<file path="config.mk">
export PLATFORM = asap7
export DESIGN_NAME = vec_unpack_5_31
export DESIGN_NICKNAME = d
export VERILOG_FILES = /design/src/rtl/vec_unpack_5_31_pkg.sv /design/src/rtl/vec_unpack_acc.sv /design/src/rtl/vec_unpack_5_31.sv
export SDC_FILE = /design/constraint.sdc
export NUM_CORES = 1
export LEC_CHECK = 0
export BUFFER_PORTS_ARGS = -buffer_cell BUFx2_ASAP7_75t_R
export CORE_MARGIN = 1
export CORE_UTILIZATION = 40
export CORNER = TC
export DETAILED_ROUTE_END_ITERATION = 7
export SLEW_MARGIN = 20
export SYNTH_ARGS = -nofsm -noshare
export SYNTH_HDL_FRONTEND = slang
export SYNTH_SLANG_ARGS = --single-unit
</file>
<file path="constraint.sdc">
# times in ps, capacitances in fF
create_clock -name clk -period 410 [get_ports clk]
set_input_delay 82 -clock clk [delete_from_list [all_inputs] [get_ports clk]]
set_output_delay 82 -clock clk [all_outputs]
set_load 5 [all_outputs]
</file>
<file path="src/rtl/vec_unpack_5_31_pkg.sv">
// Shared constants and FSM state type for the vec_unpack_5_31 block.
package vec_unpack_5_31_pkg;

  localparam int N_VEC = 5;
  localparam int VEC_W = 31;
  localparam int IDX_W = $clog2(N_VEC);

  typedef enum logic {
    IDLE = 1'b0,
    SEND = 1'b1
  } state_e;

endpackage

</file>
<file path="src/rtl/vec_unpack_acc.sv">
// Running XOR of the beats of one word; pulses acc_valid_o one cycle after
// the last beat of that word has transferred.
module vec_unpack_acc
  import vec_unpack_5_31_pkg::*;
#(
  parameter int VEC_W = vec_unpack_5_31_pkg::VEC_W
) (
  input  logic             clk,
  input  logic             rst_n,
  input  logic             clear_i,
  input  logic             beat_i,
  input  logic             last_i,
  input  logic [VEC_W-1:0] data_i,
  output logic [VEC_W-1:0] acc_xor_o,
  output logic             acc_valid_o
);

  logic [VEC_W-1:0] acc_q, acc_d;
  logic             fresh_q, fresh_d;
  logic             valid_q, valid_d;

  // Next-state: fold in each beat. When a new word is captured on the same
  // edge as the previous last beat, the finished result must stay visible for
  // the acc_valid cycle, so the clear is deferred via fresh_q to the next beat.
  always_comb begin
    acc_d   = acc_q;
    fresh_d = fresh_q;
    valid_d = beat_i & last_i;
    if (beat_i) begin
      acc_d   = (fresh_q ? '0 : acc_q) ^ data_i;
      fresh_d = last_i;
    end else if (clear_i) begin
      acc_d   = '0;
      fresh_d = 1'b0;
    end
  end

  // State registers with asynchronous reset to an empty accumulator.
  always_ff @(posedge clk or negedge rst_n) begin
    if (!rst_n) begin
      acc_q   <= '0;
      fresh_q <= 1'b0;
      valid_q <= 1'b0;
    end else begin
      acc_q   <= acc_d;
      fresh_q <= fresh_d;
      valid_q <= valid_d;
    end
  end

  assign acc_xor_o   = acc_q;
  assign acc_valid_o = valid_q;

endmodule

</file>
<file path="src/rtl/vec_unpack_5_31.sv">
// Unpacks a word of N_VEC vectors into a stream of VEC_W-bit beats.
// Optional XOR self-check enabled by defining VEC_UNPACK_XOR_CHECK_EN.
module vec_unpack_5_31 #(
  parameter  int N_VEC = vec_unpack_5_31_pkg::N_VEC,
  parameter  int VEC_W = vec_unpack_5_31_pkg::VEC_W,
  localparam int IW    = (N_VEC > 1) ? $clog2(N_VEC) : 1
) (
  input  logic                   clk,
  input  logic                   rst_n,
  input  logic                   s_valid,
  output logic                   s_ready,
  input  logic [N_VEC*VEC_W-1:0] s_vectors,
  output logic                   m_valid,
  input  logic                   m_ready,
  output logic [VEC_W-1:0]       m_data,
  output logic [IW-1:0]          m_index,
  output logic                   m_last,
  output logic                   busy
`ifdef VEC_UNPACK_XOR_CHECK_EN
  ,
  output logic [VEC_W-1:0]       acc_xor,
  output logic                   acc_valid
`endif
);

  import vec_unpack_5_31_pkg::*;

  localparam logic [IW-1:0] LAST_IDX = IW'(N_VEC - 1);

  state_e                 state_q, state_d;
  logic [IW-1:0]          idx_q, idx_d;
  logic [N_VEC*VEC_W-1:0] word_q, word_d;
  logic [VEC_W-1:0]       vec_arr [N_VEC];
  logic                   at_last, beat, cap;

  // Unpacked view of the captured word for index selection.
  for (genvar gi = 0; gi < N_VEC; gi++) begin : g_slice
    assign vec_arr[gi] = word_q[gi*VEC_W +: VEC_W];
  end

  assign busy    = (state_q == SEND);
  assign m_valid = busy;
  assign m_index = idx_q;
  assign m_data  = vec_arr[idx_q];
  assign at_last = (idx_q == LAST_IDX);
  assign m_last  = busy & at_last;
  assign beat    = m_valid & m_ready;
  // In SEND a new word is only taken alongside the last beat (zero bubble).
  assign s_ready = ~busy | (m_last & m_ready);
  assign cap     = s_valid & s_ready;

  // Next-state: capture wins (it either starts from IDLE or coincides with the
  // last beat); otherwise a transferred beat advances or finishes the word.
  always_comb begin
    state_d = state_q;
    idx_d   = idx_q;
    word_d  = word_q;
    if (cap) begin
      word_d  = s_vectors;
      idx_d   = '0;
      state_d = SEND;
    end else if (beat) begin
      if (at_last) begin
        idx_d   = '0;
        state_d = IDLE;
      end else begin
        idx_d = idx_q + IW'(1);
      end
    end
  end

  // FSM, index and word registers; reset discards any word in flight.
  always_ff @(posedge clk or negedge rst_n) begin
    if (!rst_n) begin
      state_q <= IDLE;
      idx_q   <= '0;
      word_q  <= '0;
    end else begin
      state_q <= state_d;
      idx_q   <= idx_d;
      word_q  <= word_d;
    end
  end

`ifdef VEC_UNPACK_XOR_CHECK_EN
  vec_unpack_acc #(
    .VEC_W(VEC_W)
  ) u_acc (
    .clk        (clk),
    .rst_n      (rst_n),
    .clear_i    (cap & ~busy),
    .beat_i     (beat),
    .last_i     (at_last),
    .data_i     (m_data),
    .acc_xor_o  (acc_xor),
    .acc_valid_o(acc_valid)
  );
`endif

endmodule

</file>
==> impl_metrics.yaml, run 1 <==
route:
  wl_m3_um: 1590
  wl_m4_um: 340
  wl_um: 3410
  wl_per_cell_um: 2.44
  drtAntennaViolNets: 0
  vias: 9883
  viasPerCell: 7.06
  wl_m2_um: 1340
  drt_first_pass_iters: 4
  drcViolationCount: 0
  dr.first_iter.drc_count: 222
die:
  dieArea_um2: 385
  chipWidth_um: 19.6
  initial_core_util_pct: 40.9
  io_pins: 197
  core_area_um2: 303
  rows: 64
  die_height_um: 19.6
global_routing:
  grt_max_degree: 104
  track_usage_pct: 9.98
  grt_pass1_vias: 8759
  grt_pass1_wl_um: 4810
  grt_overflow: 0
timing:
  setup_violations: 1
  slew_viol_final: 0
  worst_slack_ps: -0.801
  layout_min_cycle_time_ps: 411
  worst_pin_slew_ps: 210
  slew_headroom_pct: 34.3
  clock_skew_ps: 5.71
  final-hold-violation-count: 0
  grt_setup_unrepaired: "yes"
  finalCritPeriodShare_pct: 100
  fmax_mhz: 2430
worst_setup_path:
  required_ps: 328
  crit_chain: "BUFx6f -> BUFx24 -> NAND2x1 -> OA211x2 -> OR3x1 -> BUFx3"
  worst_path_max_delay_cell: "DFFASRHQNx1"
  worstPathArrival_ps: 329
  setup.worst_path.end_class: "output pin"
  max_stage_delay_ps: 59
  critPathMaxFanout: 16
  rrSetupSlack_ps: 24
  critPathKind: "register to output pin"
  cp-start-kind: "register"
worst_hold_path:
  min_path_type: "primary input to asynchronous set/reset pin"
cts:
  root_buffer: "BUFx4"
  numClockSinks: 159
  cts_tree: "built"
  cts_max_path_buffers: 2
  cts_made_buffers: 17
  clock_latency_ps: 85
  clkTransAtPathRegs_ps: 18
  cts.htree.levels: 4
synthesis:
  avgSynthCellArea_um2: 0.135
  yosysWarningCount: 1
  synth_seq_area_share_pct: 48.6
  synthCells: 919
  syn-cell-area_um2: 124
  ys_types: 25
  synth-seq-cells: 159
  async_reset_ff_share_pct: 100
  synth-main-ff-cell: "DFFASRHQNx1"
finish:
  final_area_um2: 156
  multi_input_area_um2: 51.6
  fillers: 1706
  nNetsFinal: 1418
  drive_gt1_share_pct: 38.1
  regArea_um2: 60.3
  finalNonFillerCells: 1400
  num_antenna_cells: 0
  syn_to_final_growth_pct: 25.3
power_and_ir_drop:
  swShare_pct: 38.3
  p_sw_uw: 1100
  finalPower_uw: 2870
  intPower_uw: 1770
  power_density_nw_per_um2: 18500
  power_frac_comb_pct: 53.8
  seq_power_share_pct: 31.7
  power_frac_clock_pct: 14.5
  peakVddDrop_mv: 4.63
  leakage_uw: 0.113
flow_run:
  drv_cap: 0
placed_design:
  pre_cts_slack_ps: 41.8
  placed_area_um2: 144
  dp_hpwl_um: 2090
  numPortBuffers: 196
  post-place-cells: 1337
  place.gp.congestion: 0.539
outcome:
  status: "complete, but fails checks"
  violations: "setup timing"
-- through the flow --
stage / util, % / hold slack (ps) / TNS [ps]
6_report: 51.3 / 16.5 / -0.801
3_3_place_gp: 47.5 / 69.6 / 0
3_5_place_dp: 47.5 / 69.6 / 0
4_1_cts: 49.9 / 11.7 / -1.85
2_1_floorplan: - / 60.8 / 0
5_1_grt: 51.3 / 16.1 / -137
-- logic make-up after synthesis --
family / after synthesis / synth area share (%)
AO/OA/AOI/OAI: 223 / 18.9
XOR/XNOR: 1 / 0.129
buffers and inverters: 240 / 11.4
flip-flops: 159 / 48.6
other: 1 / 0.0353
AND/OR/NAND/NOR: 295 / 20.9
-- cells in the final DEF, fill, tap and decap left out, types with 2 or more instances in the layout --
cell | Yosys | final
BUFx16f | 0 | 3
INVx5 | 0 | 4
NAND2x1 | 65 | 58
AND2x6 | 0 | 6
OAI21x1 | 2 | 2
DFFASRHQNx1 | 159 | 159
INVx1 | 159 | 158
AND3x1 | 189 | 189
BUFx10 | 0 | 21
OA211x2 | 62 | 62
BUFx6f | 14 | 9
INVx3 | 0 | 4
AND2x4 | 1 | 6
BUFx4f | 4 | 2
NAND2x2 | 1 | 8
BUFx4 | 0 | 3
AO21x1 | 27 | 27
INVx6 | 0 | 2
AND2x2 | 5 | 3
BUFx2 | 53 | 164
BUFx12f | 0 | 2
BUFx3 | 9 | 49
AO21x2 | 128 | 128
TIEHIx1 | 1 | 159
OR3x1 | 32 | 32
-- critical path: cells and delay by family, from the launching register on --
kind                   cells  cell delay [ps]
and+or+nand+nor            2               46
DFF                        1               59
buffers and inverters      3               81
AOI/OAI and AO/OA          1               37
-- timing repair --
item	in CTS	in global routing
pin swaps	1	25
setup endpoints to repair	32	31
resized for setup	9	50
setup buffers	7	9
hold buffers	0	1
endpoints found under the hold margin	0	2
cloned	3	11
-- worst paths after layout --
kind	startpoint	to	depth (start not counted)
worst max-delay path	m_index[0]	m_data[19]	6
worst min-delay path	rst_n	word_q[37]	2
worst max register to register	m_index[0]	word_q[44]	8
worst min register to register	word_q[137]	word_q[137]	2
max in group asynchronous	rst_n	word_q[138]	3
min in group clk	s_vectors[140]	word_q[140]	3
-- synthesized netlist by cell type (all sizes together) (2+ instances only) --
master	count	area, um^2
NAND2	66	5.83
OAI21	2	0.233
AND2	6	0.583
OR3	32	2.80
INV	160	7.01
AND3	189	16.5
DFFASRHQN	159	60.3
OA211	62	7.23
BUF	80	7.16
AO21	155	15.4
-- layer usage --
metal	share of wire [%]	GRT usage [%]	up-vias
M5	4.0	3.06	0
M4	10	3.08	123
M2	39	24.2	5519
M1	-	-	3568
M3	47	18.8	673
M6	0	0	0
M7	0	0	-
-- power by group through the flow --
stage	logic, uW	clock network (uW)	registers, uW
final	1550	417	912
after global routing	1610	434	924
after CTS	1390	419	910
after detailed placement	1320	0	924
after global placement	1320	0	920
after floorplan	1120	0	903
-- final cells by class --
cell class                 count  share of cell area (%)
clock buffer                  20                    2.56
timing repair buffer         234                    13.1
multi-input combinational    528                    33.2
clock inverter                12                    1.04
tie                          159                    4.47
inverter                     160                    4.53
tap                          128                    2.40
sequential                   159                    38.8
-- state kept, by name, summed over array words and instances (netlist names) --
register / flops
busy: 1
m_index: 3
word_q: 155
No activity file was read; power rests on OpenSTA's default activity.
==> run 2, diff against run 1 <==
--- a/config.mk
+++ b/config.mk
@@ -7,9 +7,11 @@
 export LEC_CHECK = 0
 export BUFFER_PORTS_ARGS = -buffer_cell BUFx2_ASAP7_75t_R
 export CORE_MARGIN = 1
-export CORE_UTILIZATION = 40
+export CORE_UTILIZATION = 50
 export CORNER = TC
 export DETAILED_ROUTE_END_ITERATION = 7
+export PLACE_DENSITY = 0.75
+export SETUP_SLACK_MARGIN = 30.0
 export SLEW_MARGIN = 20
 export SYNTH_ARGS = -nofsm -noshare
 export SYNTH_HDL_FRONTEND = slang
==> run 2 against run 1 <==
Net effect:
- the run still ends with setup timing unresolved
- non-clock buffer count decreased by 2
- combinational power down 3%
- critical path depth increased by 1
- register-to-register slack improved by 11 ps
- clock power fell by 7.0%
- flip-flop and latch count unchanged
==> impl_metrics.yaml, run 2 (synthesized netlist as in run 1, its figures left out) <==
global_routing:
  grt_max_degree: 83
  grt_pass1_vias: 8829
  grt_pass1_wl_um: 4670
  track_usage_pct: 11.5
  grt_overflow: 0
route:
  drtAntennaViolNets: 0
  dr.first_iter.drc_count: 254
  viasPerCell: 7.10
  drcViolationCount: 0
  wl_per_cell_um: 2.22
  wl_m3_um: 1510
  drt_first_pass_iters: 4
  vias: 9781
  wl_m2_um: 1060
  wl_um: 3050
  wl_m4_um: 380
worst_setup_path:
  critPathKind: "register to output pin"
  worstPathArrival_ps: 328
  r2r-start: "m_index[0]"
  regToRegEndpoint: "word_q[23]"
  rrSetupSlack_ps: 35
  required_ps: 328
  critPathMaxFanout: 16
  cp-start-kind: "register"
  reg2reg_depth: 8
  setup.worst_path.end_class: "output pin"
cts:
  cts_max_path_buffers: 2
  cts_tree: "built"
  clkTransAtPathRegs_ps: 18
  root_buffer: "BUFx4"
  cts_made_buffers: 17
  postCtsHoldBufs: 0
  numClockSinks: 159
  cts.htree.levels: 4
  clock_latency_ps: 85
finish:
  fillers: 1351
  drive_gt1_share_pct: 37.5
  nNetsFinal: 1410
  fin_util_pct: 62.4
  final_area_um2: 154
  final_cell_mix: "AND3x1, BUFx2, DFFASRHQNx1, TIEHIx1, INVx1"
  multi_input_area_um2: 50.5
  regArea_um2: 60.3
  layout_commonest_cell: "AND3x1"
  finalNonFillerCells: 1378
  syn_to_final_growth_pct: 23.8
  num_antenna_cells: 0
  top_register: "word_q"
  largest_register_ffs: 155
timing:
  slew_headroom_pct: 44.0
  setup_violations: 1
  slew_viol_final: 0
  finalCritPeriodShare_pct: 100
  worst_slack_ps: -0.242
  fmax_mhz: 2440
  final-hold-violation-count: 0
  grt_setup_unrepaired: "yes"
  worst_pin_slew_ps: 179
  layout_min_cycle_time_ps: 410
  clock_skew_ps: 6.03
  holdWs_ps: 7.59
die:
  initial_core_util_pct: 50.4
  chipWidth_um: 17.8
  dieArea_um2: 315
  core_area_um2: 246
  io_pins: 197
  rows: 58
  die_height_um: 17.8
placed_design:
  placed_area_um2: 144
  dp_hpwl_um: 2000
  numPortBuffers: 196
  post-place-cells: 1325
  place.gp.congestion: 0.562
  pre_cts_slack_ps: 49.7
flow_run:
  drv_cap: 0
outcome:
  violations: "setup timing"
  status: "complete, but fails checks"
worst_hold_path:
  min_path_type: "primary input to asynchronous set/reset pin"
power_and_ir_drop:
  peakVddDrop_mv: 7.81
  power_frac_clock_pct: 13.8
  p_sw_uw: 1070
  leakage_uw: 0.112
  intPower_uw: 1750
  power_frac_comb_pct: 53.8
  swShare_pct: 37.9
  seq_power_share_pct: 32.4
  power_density_nw_per_um2: 18300
==> run 2: cell count changes in the layout (fill, tap and decap cells not counted), moves of 3 or more <==
cell and change:
INVx4 +3, BUFx6f +3, AND2x4 -4, BUFx8 +4, BUFx10 -3, BUFx3 -5
==> run 2: area by class of cell <==
type | count | share of cell area [%]
sequential | 159 | 39.2
clock inverter | 11 | 0.683
timing repair buffer | 232 | 13.5
clock buffer | 19 | 2.42
tap | 116 | 2.20
tie | 159 | 4.53
multi-input combinational | 522 | 32.9
inverter | 160 | 4.57
==> run 2: power groups by stage <==
stage,registers [uW],clock network [uW],logic (uW)
floorplan,903,0,1120
global placement,920,0,1310
detailed placement,923,0,1320
CTS,910,390,1480
global route,923,404,1570
finish,911,388,1510
==> run 2: critical path: stages, from the launching register on <==
cell and delay (ps):
DFFASRHQNx1 59, BUFx6f 28, BUFx6f 25, BUFx12f 22, NAND2x1 9, OA211x2 38, OR3x1 29, BUFx3 25
==> run 2: stage by stage <==
step           total power (uW)  setup TNS (ps)
6_report                   2810          -0.242
5_1_grt                    2900            -200
4_1_cts                    2780               0
3_5_place_dp               2240               0
3_3_place_gp               2230               0
2_1_floorplan              2020               0
==> run 2: timing repair <==
| item | CTS | global route |
|---|---|---|
| pin swaps | 3 | 12 |
| endpoints found under the hold margin | 0 | 0 |
| setup buffers | 12 | 2 |
| setup endpoints to repair | 33 | 33 |
| gates cloned | 7 | 2 |
| resized for setup | 49 | 10 |
==> run 2: how the worst max path moves through the flow <==
stage / start / endpoint / slack, ps / cells past startpoint
after floorplan: m_index[1] / m_data[0] / 100 / 6
after global placement: m_index[1] / m_data[27] / 54 / 5
after detailed placement: m_index[1] / m_data[27] / 50 / 5
after CTS: m_index[0] / m_data[21] / 2 / 6
after global routing: m_index[0] / m_data[21] / -12 / 6
final: m_index[0] / m_data[2] / -0.2 / 7
==> run 2: metal layers <==
layer	global-route usage [%]	part of all wire (%)	up-vias
M6	0	0	0
M1	-	-	3544
M3	23.1	49	808
M5	3.07	3.5	0
M2	27.4	35	5307
M4	3.14	12	122
M7	0	0	-
==> run 3, diff against run 2 <==
--- a/config.mk
+++ b/config.mk
@@ -6,6 +6,7 @@
 export NUM_CORES = 1
 export LEC_CHECK = 0
 export BUFFER_PORTS_ARGS = -buffer_cell BUFx2_ASAP7_75t_R
+export CAP_MARGIN = 20
 export CORE_MARGIN = 1
 export CORE_UTILIZATION = 50
 export CORNER = TC
==> constraint.sdc (replaced) <==
# times in ps, capacitances in fF
create_clock -name clk -period 520 [get_ports clk]
set_input_delay 104 -clock clk [delete_from_list [all_inputs] [get_ports clk]]
set_output_delay 104 -clock clk [all_outputs]
set_load 5 [all_outputs]
==> run 3 against run 2 <==
Net effect:
- the run now ends clean
- count of clock-buffer cells in the layout fell by 2
- sequential power is 21% lower
- clock power down 24%
- critical path depth shrank 2
- routed wire length down 4.9%
- first-iteration DRC count increased by 3.5%
- largest cell class unchanged
==> impl_metrics.yaml, run 3 (synthesized netlist as in run 1, its figures left out) <==
cts:
  cts_max_path_buffers: 2
  clock_latency_ps: 82
  numClockSinks: 159
  cts.htree.levels: 4
  cts_made_buffers: 17
  clkTransAtPathRegs_ps: 16
  root_buffer: "BUFx4"
  cts_tree: "built"
worst_setup_path:
  setup.worst_path.end_class: "output pin"
  critPathBufInv: 3
  worst_path_max_delay_cell: "DFFASRHQNx1"
  critPathKind: "register to output pin"
  cp-start-kind: "register"
  critPathMaxFanout: 63
  max_stage_delay_ps: 69
  crit_family: "buffers and inverters"
  crit_chain: "BUFx12 -> BUFx24 -> OA211x2 -> OR3x1 -> BUFx2"
  required_ps: 416
  worstPathArrival_ps: 383
global_routing:
  busiest_layer: "M2"
  track_usage_pct: 10.9
  grt_pass1_wl_um: 4460
  grt_max_degree: 158
  use_m3_pct: 21.3
  grt_pass1_vias: 8729
  grt_overflow: 0
  groute.layer.m2.usage_pct: 26.1
  gr-usage-m4_pct: 2.91
die:
  initial_core_util_pct: 50.4
  io_pins: 197
  die_height_um: 17.8
  chipWidth_um: 17.8
  dieArea_um2: 315
  core_area_um2: 246
  rows: 58
route:
  drt_first_pass_iters: 4
  vias: 9617
  wl_um: 2900
  dr.first_iter.drc_count: 263
  viasPerCell: 7.09
  wl_per_cell_um: 2.14
  drtAntennaViolNets: 0
  drcViolationCount: 0
finish:
  syn_to_final_growth_pct: 19.7
  fin_util_pct: 60.4
  final_cell_mix: "BUFx2, AND3x1, INVx1, DFFASRHQNx1, TIEHIx1"
  nNetsFinal: 1389
  drive_gt1_share_pct: 35.9
  finalNonFillerCells: 1357
  fillers: 1347
  largest_register_ffs: 155
  layout_commonest_cell: "BUFx2"
  num_antenna_cells: 0
  top_register: "word_q"
placed_design:
  pre_cts_slack_ps: 128
  dp_hpwl_um: 1910
  post-place-cells: 1321
  place.gp.congestion: 0.551
  numPortBuffers: 196
timing:
  clock_skew_ps: 5.27
  fmax_mhz: 2050
  grt_setup_unrepaired: "no"
  worst_pin_slew_ps: 260
  layout_min_cycle_time_ps: 487
  slew_viol_final: 0
  worst_slack_ps: 32.9
  slew_headroom_pct: 18.7
  finalCritPeriodShare_pct: 93.7
  setup_violations: 0
  tns_ps: 0
  final-hold-violation-count: 0
power_and_ir_drop:
  peakVddDrop_mv: 6.42
  power_density_nw_per_um2: 14000
  leakage_uw: 0.104
flow_run:
  drv_cap: 0
worst_hold_path:
  min_path_type: "primary input to asynchronous set/reset pin"
outcome:
  status: "finished clean"
run 3: changes by cell type in the layout (fill, tap and decap cells not counted), moves of 4 or more:
cell     delta
NAND2x1     +5
INVx3       +5
BUFx3      -34
BUFx16f     -4
BUFx8       -4
NAND2x2     -5
BUFx6f      -8
BUFx2      +31
run 3: worst paths after layout:
path | from | endpoint | slack, ps | cells after the start
worst max-delay path | m_index[0] | m_data[13] | 33 | 5
worst min-delay path | rst_n | m_index[2] | 38 | 1
worst max register to register | m_index[0] | word_q[101] | 165 | 6
worst min register to register | word_q[138] | word_q[138] | 69 | 2
max in group asynchronous | rst_n | word_q[128] | 316 | 2
min in group clk | s_vectors[116] | word_q[116] | 48 | 3
run 3: metal layers:
layer	vias up	routed length (um)
M1	3499	-
M2	5256	1030
M3	746	1410
M4	116	357
M5	0	109
M6	0	0
M7	-	0
run 3: what timing repair did:
item / 4_1_cts / 5_1_grt
endpoints found under the setup margin: 0 / 18
setup buffers: 0 / 4
gates resized for setup: 0 / 4
hold buffers: 0 / 0
run 3: through the flow:
step / hold WS, ps / power [uW] / cell area (um^2)
floorplan: 67.8 / 1590 / 131
detailed placement: 69.6 / 1760 / 143
finish: 37.6 / 2070 / 149
global placement: 69.6 / 1750 / 143
global route: 44.9 / 2140 / 149
CTS: 47.9 / 2050 / 148
run 3: worst reg2reg max path, stage delays in order (launching register included):
cell and delay [ps]:
DFFASRHQNx1 69, BUFx3 27, AND2x6 36, AO31x2 39
NAND2x2 60, BUFx6f 60, AO21x2 46
run 3: layout make-up:
class                   instances  area (um^2)  share of cell area, %
multi-input cells             519         49.6                   33.4
repair buffers                214         16.8                   11.3
clock buffers                  17         3.37                   2.27
tie cells                     159         6.95                   4.68
flip-flops and latches        159         60.3                   40.6
inverters                     160         7.01                   4.72
clock inverters                13         1.14                  0.766
well taps                     116         3.38                   2.28
run 3: power by group:
group / switching, uW / internal, uW / leakage (uW)
Sequential: 94.3 / 626 / 0.0266
Clock: 148 / 147 / 0.00636
Combinational: 561 / 497 / 0.0706
Total: 803 / 1270 / 0.104
